--- config.mk ---
export PLATFORM = ihp-sg13g2
export DESIGN_NAME = game_state_ctrl
export DESIGN_NICKNAME = d
export VERILOG_FILES = /design/src/rtl/game_state_ctrl.sv
export SDC_FILE = /design/constraint.sdc
export NUM_CORES = 1
export LEC_CHECK = 0
export BUFFER_PORTS_ARGS = -buffer_cell sg13g2_buf_4
export CAP_MARGIN = 20
export CORE_MARGIN = 18
export CORE_UTILIZATION = 63
export DETAILED_ROUTE_END_ITERATION = 7
export HOLD_SLACK_MARGIN = 0.02
export PLACE_DENSITY = 0.86
export SETUP_SLACK_MARGIN = 0.4
export SYNTH_ARGS = -nofsm -noshare
export SYNTH_HDL_FRONTEND = slang
export SYNTH_SLANG_ARGS = --single-unit
--- constraint.sdc ---
create_clock -name pixel_clk -period 1.8 [get_ports pixel_clk]
set_input_delay 0.54 -clock pixel_clk [delete_from_list [all_inputs] [get_ports pixel_clk]]
set_output_delay 0.54 -clock pixel_clk [all_outputs]
set_load 0.05 [all_outputs]
--- src/rtl/game_state_ctrl.sv ---
// Game sequencer: owns game_state, debounces fire, times phases in frames and
// drives the READY UP blink, lives/level counters and new-game/wave pulses.
module game_state_ctrl #(
    parameter int unsigned BLINK_FRAMES       = 30,
    parameter int unsigned DEBOUNCE_FRAMES    = 3,
    parameter int unsigned LEVEL_CLEAR_FRAMES = 120,
    parameter int unsigned GAME_OVER_FRAMES   = 180,
    parameter int unsigned START_LIVES        = 3,
    parameter int unsigned MAX_LEVEL          = 15
) (
    input  logic       pixel_clk,
    input  logic       rst_n,
    input  logic       fsync,
    input  logic       fire_btn,
    input  logic       player_hit,
    input  logic       wave_cleared,
    output logic [1:0] game_state,
    output logic       show_ready,
    output logic [1:0] lives,
    output logic [3:0] level,
    output logic       game_reset,
    output logic       wave_start
);

    localparam int unsigned BW = (BLINK_FRAMES > 1) ? $clog2(BLINK_FRAMES) : 1;
    localparam int unsigned DW = $clog2(DEBOUNCE_FRAMES + 1);

    typedef enum logic [1:0] {
        ST_START = 2'd0,
        ST_PLAY  = 2'd1,
        ST_OVER  = 2'd2,
        ST_CLEAR = 2'd3
    } state_t;

    state_t        state_q, state_d;
    logic          run_q;
    logic          sync1_q, sync2_q;
    logic [DW-1:0] deb_cnt_q, deb_cnt_d, deb_cnt_inc;
    logic          deb_q, deb_d, deb_prev_q;
    logic          fire_press;
    logic [7:0]    timer_q, timer_d, timer_inc;
    logic [8:0]    timer_next;
    logic [BW-1:0] blink_q, blink_d;
    logic          show_q, show_d;
    logic [1:0]    lives_q, lives_d;
    logic [3:0]    level_q, level_d;
    logic          game_reset_q, game_reset_d;
    logic          wave_start_q, wave_start_d;
    logic          fatal_hit;

    // run_q delays the first update to the second edge after reset release
    always_ff @(posedge pixel_clk or negedge rst_n) begin
        if (!rst_n) begin
            run_q        <= 1'b0;
            sync1_q      <= 1'b0;
            sync2_q      <= 1'b0;
            deb_cnt_q    <= '0;
            deb_q        <= 1'b1;
            deb_prev_q   <= 1'b1;
            state_q      <= ST_START;
            timer_q      <= '0;
            blink_q      <= '0;
            show_q       <= 1'b1;
            lives_q      <= '0;
            level_q      <= '0;
            game_reset_q <= 1'b0;
            wave_start_q <= 1'b0;
        end else begin
            run_q <= 1'b1;
            if (run_q) begin
                sync1_q      <= fire_btn;
                sync2_q      <= sync1_q;
                deb_cnt_q    <= deb_cnt_d;
                deb_q        <= deb_d;
                deb_prev_q   <= deb_q;
                state_q      <= state_d;
                timer_q      <= timer_d;
                blink_q      <= blink_d;
                show_q       <= show_d;
                lives_q      <= lives_d;
                level_q      <= level_d;
                game_reset_q <= game_reset_d;
                wave_start_q <= wave_start_d;
            end
        end
    end

    always_comb begin
        deb_cnt_inc = deb_cnt_q + 1'b1;
        deb_cnt_d   = deb_cnt_q;
        deb_d       = deb_q;
        if (fsync) begin
            if (sync2_q != deb_q) begin
                if (deb_cnt_inc == DW'(DEBOUNCE_FRAMES)) begin
                    deb_d     = sync2_q;
                    deb_cnt_d = '0;
                end else begin
                    deb_cnt_d = deb_cnt_inc;
                end
            end else begin
                deb_cnt_d = '0;
            end
        end
    end

    assign fire_press = deb_q & ~deb_prev_q;
    assign fatal_hit  = player_hit && (lives_q <= 2'd1);
    assign timer_inc  = (timer_q == 8'hFF) ? timer_q : timer_q + 8'd1;
    assign timer_next = {1'b0, timer_q} + 9'd1;

    always_comb begin
        state_d      = state_q;
        lives_d      = lives_q;
        level_d      = level_q;
        show_d       = show_q;
        blink_d      = blink_q;
        game_reset_d = 1'b0;
        wave_start_d = 1'b0;
        timer_d      = fsync ? timer_inc : timer_q;

        unique case (state_q)
            ST_START: begin
                if (fsync) begin
                    if (blink_q == BW'(BLINK_FRAMES - 1)) begin
                        show_d  = ~show_q;
                        blink_d = '0;
                    end else begin
                        blink_d = blink_q + 1'b1;
                    end
                end
                if (fire_press) begin
                    state_d      = ST_PLAY;
                    lives_d      = 2'(START_LIVES);
                    level_d      = 4'd1;
                    game_reset_d = 1'b1;
                    wave_start_d = 1'b1;
                    show_d       = 1'b0;
                    blink_d      = '0;
                end
            end
            ST_PLAY: begin
                show_d = 1'b0;
                // A hit is resolved before a simultaneous clear; a fatal hit drops the clear
                if (fatal_hit) begin
                    lives_d = '0;
                    state_d = ST_OVER;
                end else begin
                    if (player_hit) lives_d = lives_q - 2'd1;
                    if (wave_cleared) state_d = ST_CLEAR;
                end
            end
            ST_CLEAR: begin
                show_d = 1'b0;
                if (fsync && timer_next == 9'(LEVEL_CLEAR_FRAMES)) begin
                    state_d      = ST_PLAY;
                    level_d      = (level_q >= 4'(MAX_LEVEL)) ? 4'(MAX_LEVEL) : level_q + 4'd1;
                    wave_start_d = 1'b1;
                end
            end
            ST_OVER: begin
                show_d = 1'b0;
                if (fsync && timer_next == 9'(GAME_OVER_FRAMES)) begin
                    state_d = ST_START;
                    show_d  = 1'b1;
                    blink_d = '0;
                end
            end
            default: state_d = ST_START;
        endcase

        if (state_d != state_q) timer_d = '0;
    end

    assign game_state = state_q;
    assign show_ready = show_q;
    assign lives      = lives_q;
    assign level      = level_q;
    assign game_reset = game_reset_q;
    assign wave_start = wave_start_q;

endmodule

==> impl_metrics.py, run 1 <==
metrics = {
    "setup_path": {
        "crit-reg2reg-launch": "timer_q[5]",
        "worst-endpoint-arrival_ps": 1510,
        "setup.reg_to_reg.worst_slack_ps": 510,
        "crit_required_ps": 1890,
        "buffering_stage_count_on_the_worst_path_with_inverters_included": 1,
        "timing_worst_setup_path_type": "input port to flop",
        "cpMaxStageDelayCell": "sg13g2_nor4_1",
        "worst_r2r_dst": "timer_q[1]",
        "worstPathMaxFanout": 8,
        "critPathCaptureType": "flop",
        "critical-path-max-stage-delay_ps": 220,
        "worstRegToRegCells": 6,
        "crit_chain": "buf_4 > nor2b_2 > and4_1 > a22oi_1 > nor4_1 > mux2_1",
        "timing.critical_path.from_type": "input port",
        "critical_path.top_delay_family": "simple AND/OR/NAND/NOR gates",
    },
    "yosys": {
        "seq_cells_post_synth": 31,
        "post_synth_most_frequent_cells": "sg13g2_dfrbpq_1 (31), sg13g2_inv_1 (19), sg13g2_nand2_1 (17), sg13g2_nand3_1 (17), sg13g2_o21ai_1 (16)",
        "synth.cell_area_um2": 3220,
        "synthCells": 210,
        "yosys.area.top_type_share": 0.472,
        "yosys_most_used_dff": "sg13g2_dfrbpq_1",
        "seq_area_frac_synth": 0.472,
        "synth_top_cell_by_area": "sg13g2_dfrbpq_1",
        "most_numerous_cell_in_the_yosys_netlist": "sg13g2_dfrbpq_1",
        "yosys.cell_types.count": 30,
        "synth_warnings": 1,
        "synthesis.nets": 216,
        "ys_top_cells_by_area": "sg13g2_dfrbpq_1 (47%), sg13g2_nand3_1 (4.8%), sg13g2_o21ai_1 (4.5%)",
        "syn_avg_cell_area_um2": 15.3,
    },
    "cells_and_area": {
        "final_net_count": 257,
        "postLayoutCoreUtil": 0.765,
        "syn2layout_area_growth_pct": 14.9,
        "share_of_post_route_cells_with_drive_strength_above_1": 0.128,
        "number_of_diodes_added_for_antenna_fixing": 0,
    },
    "hold_path": {
        "hold_class": "flop to flop",
        "holdPathEnd": "wave_start",
        "whs_path_depth": 2,
        "min-delay-start": "wave_start",
    },
    "sta": {
        "fin_setup_tns_ps": 0,
        "final.setup_skew_ps": 3.72,
        "rsz0062_at_grt": "true",
        "hold_violations_final": 0,
        "final_max_slew_viol_count": 0,
        "finalWorstPathRequiredPeriod_ps": 1420,
        "hold-worst-slack_ps": 301,
        "post-route-period-util": 0.788,
        "relSlewSlack": 0.873,
        "finalSetupViolations": 0,
        "worstMarginPinSlew_ps": 319,
        "max_fanout_violation_count": 0,
        "fmax_ghz": 0.705,
    },
    "placement": {
        "gp_congestion": 0.458,
        "dp_hpwl_um": 4340,
        "io_buffer_count": 16,
    },
    "pwr": {
        "power_leakage_nw": 92.9,
        "irDropWorstVdd_v": 0.00522,
        "power.total_mw": 2.59,
        "power_per_cell_area_nw_per_um2": 699,
    },
    "outcome": {
        "outcome": "complete, no violations",
    },
    "grt": {
        "via_count_of_the_first_global_routing_pass": 1582,
        "globalRoute.totalOverflow": 0,
        "grt_first_pass_wirelength_um": 9300,
        "grt.total_usage": 0.0731,
        "grt_max_degree": 9,
        "antenna_found_initial": 0,
    },
    "die": {
        "die_area_um2": 11600,
        "io_pins": 17,
        "nWellTaps": 0,
        "placementRows": 18,
        "die_h_um": 108,
        "placeableCoreArea_um2": 4830,
        "effective_utilization_at_floorplan": 0.666,
        "die_width_um": 108,
    },
    "drt": {
        "drtPass1Iterations": 4,
        "drt-initial-drc-count": 206,
        "routedWlPerCell_um": 23.2,
        "via_per_inst": 6.94,
        "detail-route-antenna-nets": 0,
        "dr_total_vias": 1735,
        "finalWirelength_um": 5790,
        "drt_drc_violations_left": 0,
    },
    "cts": {
        "cts-root-buf": "sg13g2_buf_4",
        "clkSlewWorstSetupHoldPaths_ps": 40,
        "htree_num_levels": 3,
        "tritoncts_num_sinks": 31,
        "cts_tree": "built",
        "insertion_delay_ps": 210,
        "cts_hold_buf": 0,
        "clk_path_buf_depth": 2,
        "resized_cells_post_cts": 0,
        "cts-buffers-inserted": 9,
    },
    "flow_run": {
        "drv.max_cap_violation_count": 0,
    },
}
## worst min-delay path, stage by stage (launching register included)
cell and delay [ps]:
sg13g2_dfrbpq_1 180, sg13g2_inv_1 30, sg13g2_o21ai_1 50
## power by group
| group | internal (mW) | switching [mW] |
|---|---|---|
| clock network | 0.184 | 0.151 |
| registers | 1.24 | 0.163 |
| logic | 0.336 | 0.513 |
| total | 1.76 | 0.827 |
## placed cells by master (no fill, tap or decap), drive strengths merged, types with 5 or more instances in the layout
cell type,synthesis,layout
a21oi,9,9
a22oi,13,13
and2,5,5
and3,5,5
buf,8,47
dfrbpq,31,31
inv,19,20
mux2,7,7
nand2,17,17
nand2b,8,8
nand3,17,17
nand4,12,12
nor2,11,11
nor2b,5,5
nor3,7,7
nor4,6,6
o21ai,16,16
## sequential cells by signal, summed over array words and instances, names as in the netlist, 2 cells and up
register    cells
level           4
deb_cnt_q       2
lives           2
game_state      2
blink_q         5
timer_q         8
## through the flow
step	setup WS (ps)	area (um2)	std cells
after floorplan	403	3220	210
after global routing	346	3700	250
after detailed placement	146	3490	231
after global placement	217	3490	231
final	382	3700	250
after CTS	413	3630	242
## worst max-delay path by stage
stage,start,endpoint,depth (start not counted)
finish,fsync,blink_q[4],6
global route,fsync,blink_q[4],6
CTS,fsync,timer_q[1],6
detailed placement,fsync,blink_q[0],6
global placement,fsync,blink_q[2],6
floorplan,fsync,level[3],5
## area by class of cell
| cell class | count | area [um2] |
|---|---|---|
| multi-input combinational | 151 | 1530 |
| sequential | 31 | 1520 |
| fill | 210 | 1130 |
| timing repair buffer | 38 | 405 |
| clock buffer | 9 | 131 |
| inverter | 19 | 103 |
| tie | 1 | 7.26 |
| clock inverter | 1 | 5.44 |
## cells by family after synthesis
| group | Yosys count | synth area share |
|---|---|---|
| AND/OR/NAND/NOR | 99 | 0.291 |
| flip-flops | 31 | 0.472 |
| XOR/XNOR | 3 | 0.0135 |
| buffers and inverters | 27 | 0.0513 |
| other | 1 | 0.00225 |
| multiplexers | 7 | 0.0394 |
| AO/OA/AOI/OAI | 42 | 0.131 |
## routing by layer
layer	vias to the layer above	global-route usage	routed length (um)
Metal4	0	0	391
Metal3	81	0.106	2410
Metal1	856	-	-
Metal5	-	0	0
Metal2	798	0.197	2990
## what timing repair did
action,in CTS,in global routing
pin swaps,2,3
setup buffers,1,8
endpoints found under the setup margin,4,15
Power figures use the tool's default switching activity.
==> inputs of run 2 (changes only) <==
ABC_AREA = 1   (was unset)
CORE_ASPECT_RATIO = 1.5   (was unset)
CORE_UTILIZATION = 53   (was 63)
PLACE_DENSITY = 0.77   (was 0.86)
clock period = 1.3 ns   (was 1.8 ns; I/O delays follow)
==> impl_metrics.py, run 2 <==
metrics = {
    "drt": {
        "dr_total_vias": 1616,
        "drt-initial-drc-count": 122,
        "drtPass1Iterations": 4,
        "drt_drc_violations_left": 0,
        "via_per_inst": 5.52,
        "finalWirelength_um": 5350,
        "detail-route-antenna-nets": 0,
        "routedWlPerCell_um": 18.3,
    },
    "sta": {
        "post-route-period-util": 1.06,
        "worstMarginPinSlew_ps": 241,
        "fmax_ghz": 0.724,
        "hold_violations_final": 0,
        "max_fanout_violation_count": 0,
        "rsz0062_at_grt": "true",
        "setup_slack_ps": -80.5,
        "finalWorstPathRequiredPeriod_ps": 1380,
        "final_max_slew_viol_count": 0,
        "finalSetupViolations": 13,
        "final.setup_skew_ps": 7.39,
        "relSlewSlack": 0.904,
    },
    "hold_path": {
        "hold_class": "flop to flop",
        "min-delay-start": "sync2_q",
        "holdPathEnd": "deb_q",
        "whs_path_depth": 1,
    },
    "cells_and_area": {
        "mostFrequentLayoutCell": "sg13g2_buf_1",
        "fill_cells": 261,
        "max_reg_flops": 8,
        "syn2layout_area_growth_pct": 32.0,
        "multiInputGateArea_um2": 1450,
        "number_of_diodes_added_for_antenna_fixing": 0,
        "final_cells": 293,
        "share_of_post_route_cells_with_drive_strength_above_1": 0.242,
        "seqCellArea_um2": 1550,
        "most_frequent_cells_in_the_layout": "sg13g2_buf_1 (51), sg13g2_nand2_1 (34), sg13g2_inv_1 (25)",
        "largest_register": "timer_q",
        "final_net_count": 297,
    },
    "die": {
        "placeableCoreArea_um2": 5620,
        "effective_utilization_at_floorplan": 0.550,
        "io_pins": 17,
        "die_h_um": 129,
        "nWellTaps": 0,
        "die_width_um": 98.3,
        "die_area_um2": 12700,
        "placementRows": 24,
    },
    "setup_path": {
        "worst-endpoint-arrival_ps": 1480,
        "timing_worst_setup_path_type": "flop to flop",
        "timing.critical_path.from_type": "flop",
        "setup.reg_to_reg.worst_slack_ps": -80,
        "worstPathMaxFanout": 7,
        "worst_r2r_dst": "blink_q[2]",
        "worstRegToRegCells": 12,
        "critPathCaptureType": "flop",
        "crit_required_ps": 1400,
        "crit-reg2reg-launch": "timer_q[0]",
    },
    "placement": {
        "io_buffer_count": 16,
        "dp_hpwl_um": 3810,
        "dp_slack_ps": -136,
        "gp_congestion": 0.454,
        "numPlacedInstances": 264,
    },
    "pwr": {
        "power.total_mw": 3.38,
        "power_per_cell_area_nw_per_um2": 829,
        "power_leakage_nw": 125,
        "irDropWorstVdd_v": 0.00753,
    },
    "grt": {
        "grt_first_pass_wirelength_um": 8680,
        "grt-busiest-layer": "Metal2",
        "antenna_found_initial": 0,
        "metal3_usage": 0.0805,
        "grt.total_usage": 0.0642,
        "metal2_track_demand_over_resource": 0.189,
        "globalRoute.totalOverflow": 0,
        "via_count_of_the_first_global_routing_pass": 1586,
        "grt_max_degree": 9,
        "grt.metal4_usage": 0.00239,
    },
    "cts": {
        "cts-buffers-inserted": 9,
        "clk_path_buf_depth": 2,
        "insertion_delay_ps": 230,
        "clkSlewWorstSetupHoldPaths_ps": 40,
        "cts-root-buf": "sg13g2_buf_4",
        "htree_num_levels": 3,
        "tritoncts_num_sinks": 31,
        "cts_tree": "built",
    },
    "yosys": {
        "yosys.area.top_type_share": 0.492,
        "seq_area_frac_synth": 0.492,
        "ys_top_cells_by_area": "sg13g2_dfrbpq_1 (49%), sg13g2_nand2_1 (8.5%), sg13g2_nand3_1 (5.3%)",
        "yosys.cell_types.count": 25,
        "synth.cell_area_um2": 3090,
        "synthesis.nets": 220,
        "most_numerous_cell_in_the_yosys_netlist": "sg13g2_nand2_1",
        "syn_avg_cell_area_um2": 14.4,
        "synth_top_cell_by_area": "sg13g2_dfrbpq_1",
        "post_synth_most_frequent_cells": "sg13g2_nand2_1 (36), sg13g2_dfrbpq_1 (31), sg13g2_inv_1 (29)",
        "synth_warnings": 1,
        "yosys_most_used_dff": "sg13g2_dfrbpq_1",
        "seq_cells_post_synth": 31,
        "synthCells": 214,
    },
    "flow_run": {
        "drv.max_cap_violation_count": 0,
    },
    "outcome": {
        "failed_checks": "negative setup slack",
        "outcome": "complete, but fails checks",
    },
}
-- run 2: cell count changes after synthesis, moves of 6 or more --
| cell | before | now |
|---|---|---|
| sg13g2_nand4_1 | 12 | 6 |
| sg13g2_nand2_2 | 0 | 7 |
| sg13g2_nand2_1 | 17 | 36 |
| sg13g2_a22oi_1 | 13 | 2 |
| sg13g2_inv_1 | 19 | 29 |
| sg13g2_a21oi_1 | 9 | 16 |
-- run 2: kinds of logic (layout without fill, tap and decap cells) --
group	count (synthesis)	in the layout	synth area share
muxes	2	2	0.0118
DFF	31	31	0.492
xor gates and xnor gates	7	7	0.0329
AOI/OAI and AO/OA	36	36	0.110
and+or+nand+nor	107	107	0.298
buffers and inverters	30	109	0.0535
other	1	1	0.00235
-- run 2: through the flow --
stage | cell area [um2] | setup TNS (ps) | hold WS (ps) | util
final | 4080 | -708 | 274 | 0.725
after global routing | 4080 | -2700 | 295 | 0.725
after CTS | 4020 | -472 | 280 | 0.716
after detailed placement | 3590 | -1870 | 270 | 0.640
after global placement | 3590 | -1630 | 259 | 0.640
after floorplan | 3100 | 0 | 247 | -
-- run 2: where the power goes --
part	switching [mW]	internal [mW]
Clock	0.241	0.281
Sequential	0.145	1.65
Combinational	0.592	0.471
Total	0.978	2.40
-- run 2: critical path, cell delays in order (launching register included) --
cell and delay [ps]:
sg13g2_dfrbpq_2 190, sg13g2_nand2_2 60, sg13g2_buf_1 120, sg13g2_nor2_2 80, sg13g2_nand2_1 60, sg13g2_nand2_1 50, sg13g2_nand4_1 160, sg13g2_nor2_2 100
sg13g2_nand2_1 110, sg13g2_nand2_2 80, sg13g2_nand2_2 110, sg13g2_a21oi_1 90, sg13g2_a21oi_1 40
-- run 2: layout make-up --
type,instances,area share
Sequential cell,31,0.380
Multi-Input combinational cell,152,0.355
Timing Repair Buffer,67,0.183
Inverter,29,0.0419
Clock buffer,12,0.0374
Tie cell,1,0.00178
Clock inverter,1,0.00134
-- run 2: worst max-delay path by stage --
stage                     startpoint    endpoint  slack, ps  cells past startpoint
after CTS                 timer_q[3]  timer_q[1]        -50                     11
after global routing      timer_q[0]  timer_q[4]       -180                     12
after global placement         fsync  timer_q[7]       -130                     10
after detailed placement       fsync  timer_q[1]       -140                     10
after floorplan           timer_q[0]  timer_q[0]         70                      9
final                     timer_q[0]  blink_q[2]        -80                     12
-- run 2: layer usage --
metal   part of all wire  wire length [um]  vias up
Metal5                 0                 0        -
Metal2              0.60              3190      691
Metal1                 -                 -      883
Metal4             0.040               212        0
Metal3              0.36              1950       42
-- run 2: timing repair --
action                     in CTS  in global routing
setup buffers                  15                  1
pin swaps                       4                  4
setup endpoints to repair      32                 36
hold buffers                    0                  0
gates resized for setup        29                 10
gates cloned                    0                  0
==> inputs of run 3 (changes only) <==
ABC_AREA = unset   (was 1)
==> impl_metrics.py, run 3 (synthesis gave the netlist of run 1 again) <==
metrics = {
    "grt": {
        "globalRoute.totalOverflow": 0,
        "grt_first_pass_wirelength_um": 11400,
        "antenna_found_initial": 0,
        "grt_max_degree": 9,
        "via_count_of_the_first_global_routing_pass": 1781,
        "grt.total_usage": 0.0817,
    },
    "sta": {
        "worstMarginPinSlew_ps": 283,
        "relSlewSlack": 0.887,
        "max_fanout_violation_count": 0,
        "post-route-period-util": 0.877,
        "final_max_slew_viol_count": 0,
        "fmax_ghz": 0.877,
        "final.setup_skew_ps": 5.43,
        "rsz0062_at_grt": "true",
        "hold_violations_final": 0,
        "finalWorstPathRequiredPeriod_ps": 1140,
        "finalSetupViolations": 0,
    },
    "setup_path": {
        "worst-endpoint-arrival_ps": 1250,
        "crit_required_ps": 1410,
        "crit_chain": "nor2b_2 > buf_1 > nor2_2 > nand2_1 > nor4_1 > mux2_1",
        "critPathCaptureType": "flop",
        "timing_worst_setup_path_type": "flop to flop",
        "setup.reg_to_reg.worst_slack_ps": 160,
        "worstRegToRegCells": 6,
        "cpMaxStageDelayCell": "sg13g2_dfrbpq_1",
        "timing.critical_path.from_type": "flop",
        "critical-path-max-stage-delay_ps": 230,
        "worstPathMaxFanout": 6,
    },
    "die": {
        "die_width_um": 99.6,
        "effective_utilization_at_floorplan": 0.538,
        "placementRows": 25,
        "die_area_um2": 13100,
        "die_h_um": 131,
        "nWellTaps": 0,
        "placeableCoreArea_um2": 5990,
        "io_pins": 17,
    },
    "cts": {
        "cts_tree": "built",
        "clkSlewWorstSetupHoldPaths_ps": 40,
        "cts-buffers-inserted": 9,
        "insertion_delay_ps": 230,
        "cts_hold_buf": 0,
        "clk_path_buf_depth": 2,
        "htree_num_levels": 3,
        "tritoncts_num_sinks": 31,
        "cts-root-buf": "sg13g2_buf_4",
    },
    "cells_and_area": {
        "final_cells": 305,
        "share_of_post_route_cells_with_drive_strength_above_1": 0.295,
        "mostFrequentLayoutCell": "sg13g2_buf_1",
        "syn2layout_area_growth_pct": 39.7,
        "number_of_diodes_added_for_antenna_fixing": 0,
        "postLayoutCoreUtil": 0.751,
        "final_net_count": 306,
        "most_frequent_cells_in_the_layout": "sg13g2_buf_1 (59), sg13g2_dfrbpq_2 (20), sg13g2_inv_1 (18)",
        "largest_register": "timer_q",
        "max_reg_flops": 8,
        "fill_cells": 252,
    },
    "drt": {
        "finalWirelength_um": 7510,
        "drt_drc_violations_left": 0,
        "drt-initial-drc-count": 214,
        "via_per_inst": 6.46,
        "drtPass1Iterations": 4,
        "routedWlPerCell_um": 24.6,
        "detail-route-antenna-nets": 0,
        "dr_total_vias": 1969,
    },
    "pwr": {
        "irDropWorstVdd_v": 0.00668,
        "p_int_mw": 2.91,
        "power_per_cell_area_nw_per_um2": 960,
        "net-switching-power_mw": 1.40,
        "p_clk_frac": 0.131,
        "power_leakage_nw": 131,
        "relative_contribution_of_sequential_cells_to_total_power": 0.457,
        "power.total_mw": 4.32,
        "power_frac_comb": 0.412,
        "switching_share": 0.325,
    },
    "placement": {
        "gp_congestion": 0.468,
        "numPlacedInstances": 253,
        "dp_hpwl_um": 4490,
        "io_buffer_count": 16,
    },
    "hold_path": {
        "whs_path_depth": 2,
        "hold_class": "flop to flop",
    },
    "flow_run": {
        "drv.max_cap_violation_count": 0,
    },
    "outcome": {
        "outcome": "complete, no violations",
    },
}
run 3: cell types whose count changed in the layout (fill, tap and decap cells not counted), moves of 6 or more:
cell            delta
sg13g2_a22oi_1    +11
sg13g2_nand2_1    -21
sg13g2_buf_1       +8
sg13g2_nor2_1      -7
sg13g2_nand4_1     +6
sg13g2_inv_1       -7
sg13g2_buf_2      +11
sg13g2_a21oi_1     -6
run 3: through the flow:
step	cell area, um2	TNS, ps	worst slack, ps	hold slack (ps)
5_1_grt	4500	0	95.2	309
3_3_place_gp	3670	-225	-37.1	272
3_5_place_dp	3670	-440	-61.6	284
4_1_cts	4340	0	208	296
6_report	4500	0	160	300
2_1_floorplan	3250	0	56.8	268
run 3: what timing repair did:
item / 4_1_cts / 5_1_grt
endpoints found under the setup margin: 37 / 38
hold endpoints to repair: 0 / 0
pin swaps: 23 / 17
setup buffers: 28 / 8
gates resized for setup: 53 / 15
run 3: final timing paths:
| kind | startpoint | end |
|---|---|---|
| hold reg to reg | sync1_q | sync2_q |
| setup reg to reg | deb_q | blink_q[2] |
| hold / removal | sync1_q | sync2_q |
| min in group asynchronous | rst_n | sync1_q |
| max in group asynchronous | rst_n | level[1] |
| setup / recovery | deb_q | blink_q[2] |
run 3: cell type report:
type,instances,area (um2),share of cell area
Inverter,19,107,0.0238
Multi-Input combinational cell,151,1640,0.365
Sequential cell,31,1550,0.346
Timing Repair Buffer,87,1010,0.224
Tie cell,1,7.26,0.00161
Clock buffer,15,174,0.0387
Clock inverter,1,5.44,0.00121
run 3: power groups by stage:
stage	registers [mW]	logic, mW	clock network, mW
after detailed placement	1.96	1.21	0
after global routing	2.00	1.92	0.615
after CTS	1.97	1.61	0.554
final	1.97	1.78	0.565
after floorplan	2.02	0.723	0
after global placement	1.96	1.19	0
run 3: routing by layer:
layer	part of all wire	wire length (um)	track usage	vias up
Metal5	0	0	0	-
Metal4	0.083	624	0.00433	0
Metal2	0.59	4430	0.239	886
Metal1	-	-	-	966
Metal3	0.33	2460	0.0977	117
run 3: worst max-delay path, delay by kind of cell, from the launching register on:
kind / cells / cell delay [ps]
AND/OR/NAND/NOR: 4 / 540
flip-flops: 1 / 230
buffers and inverters: 1 / 110
multiplexers: 1 / 140
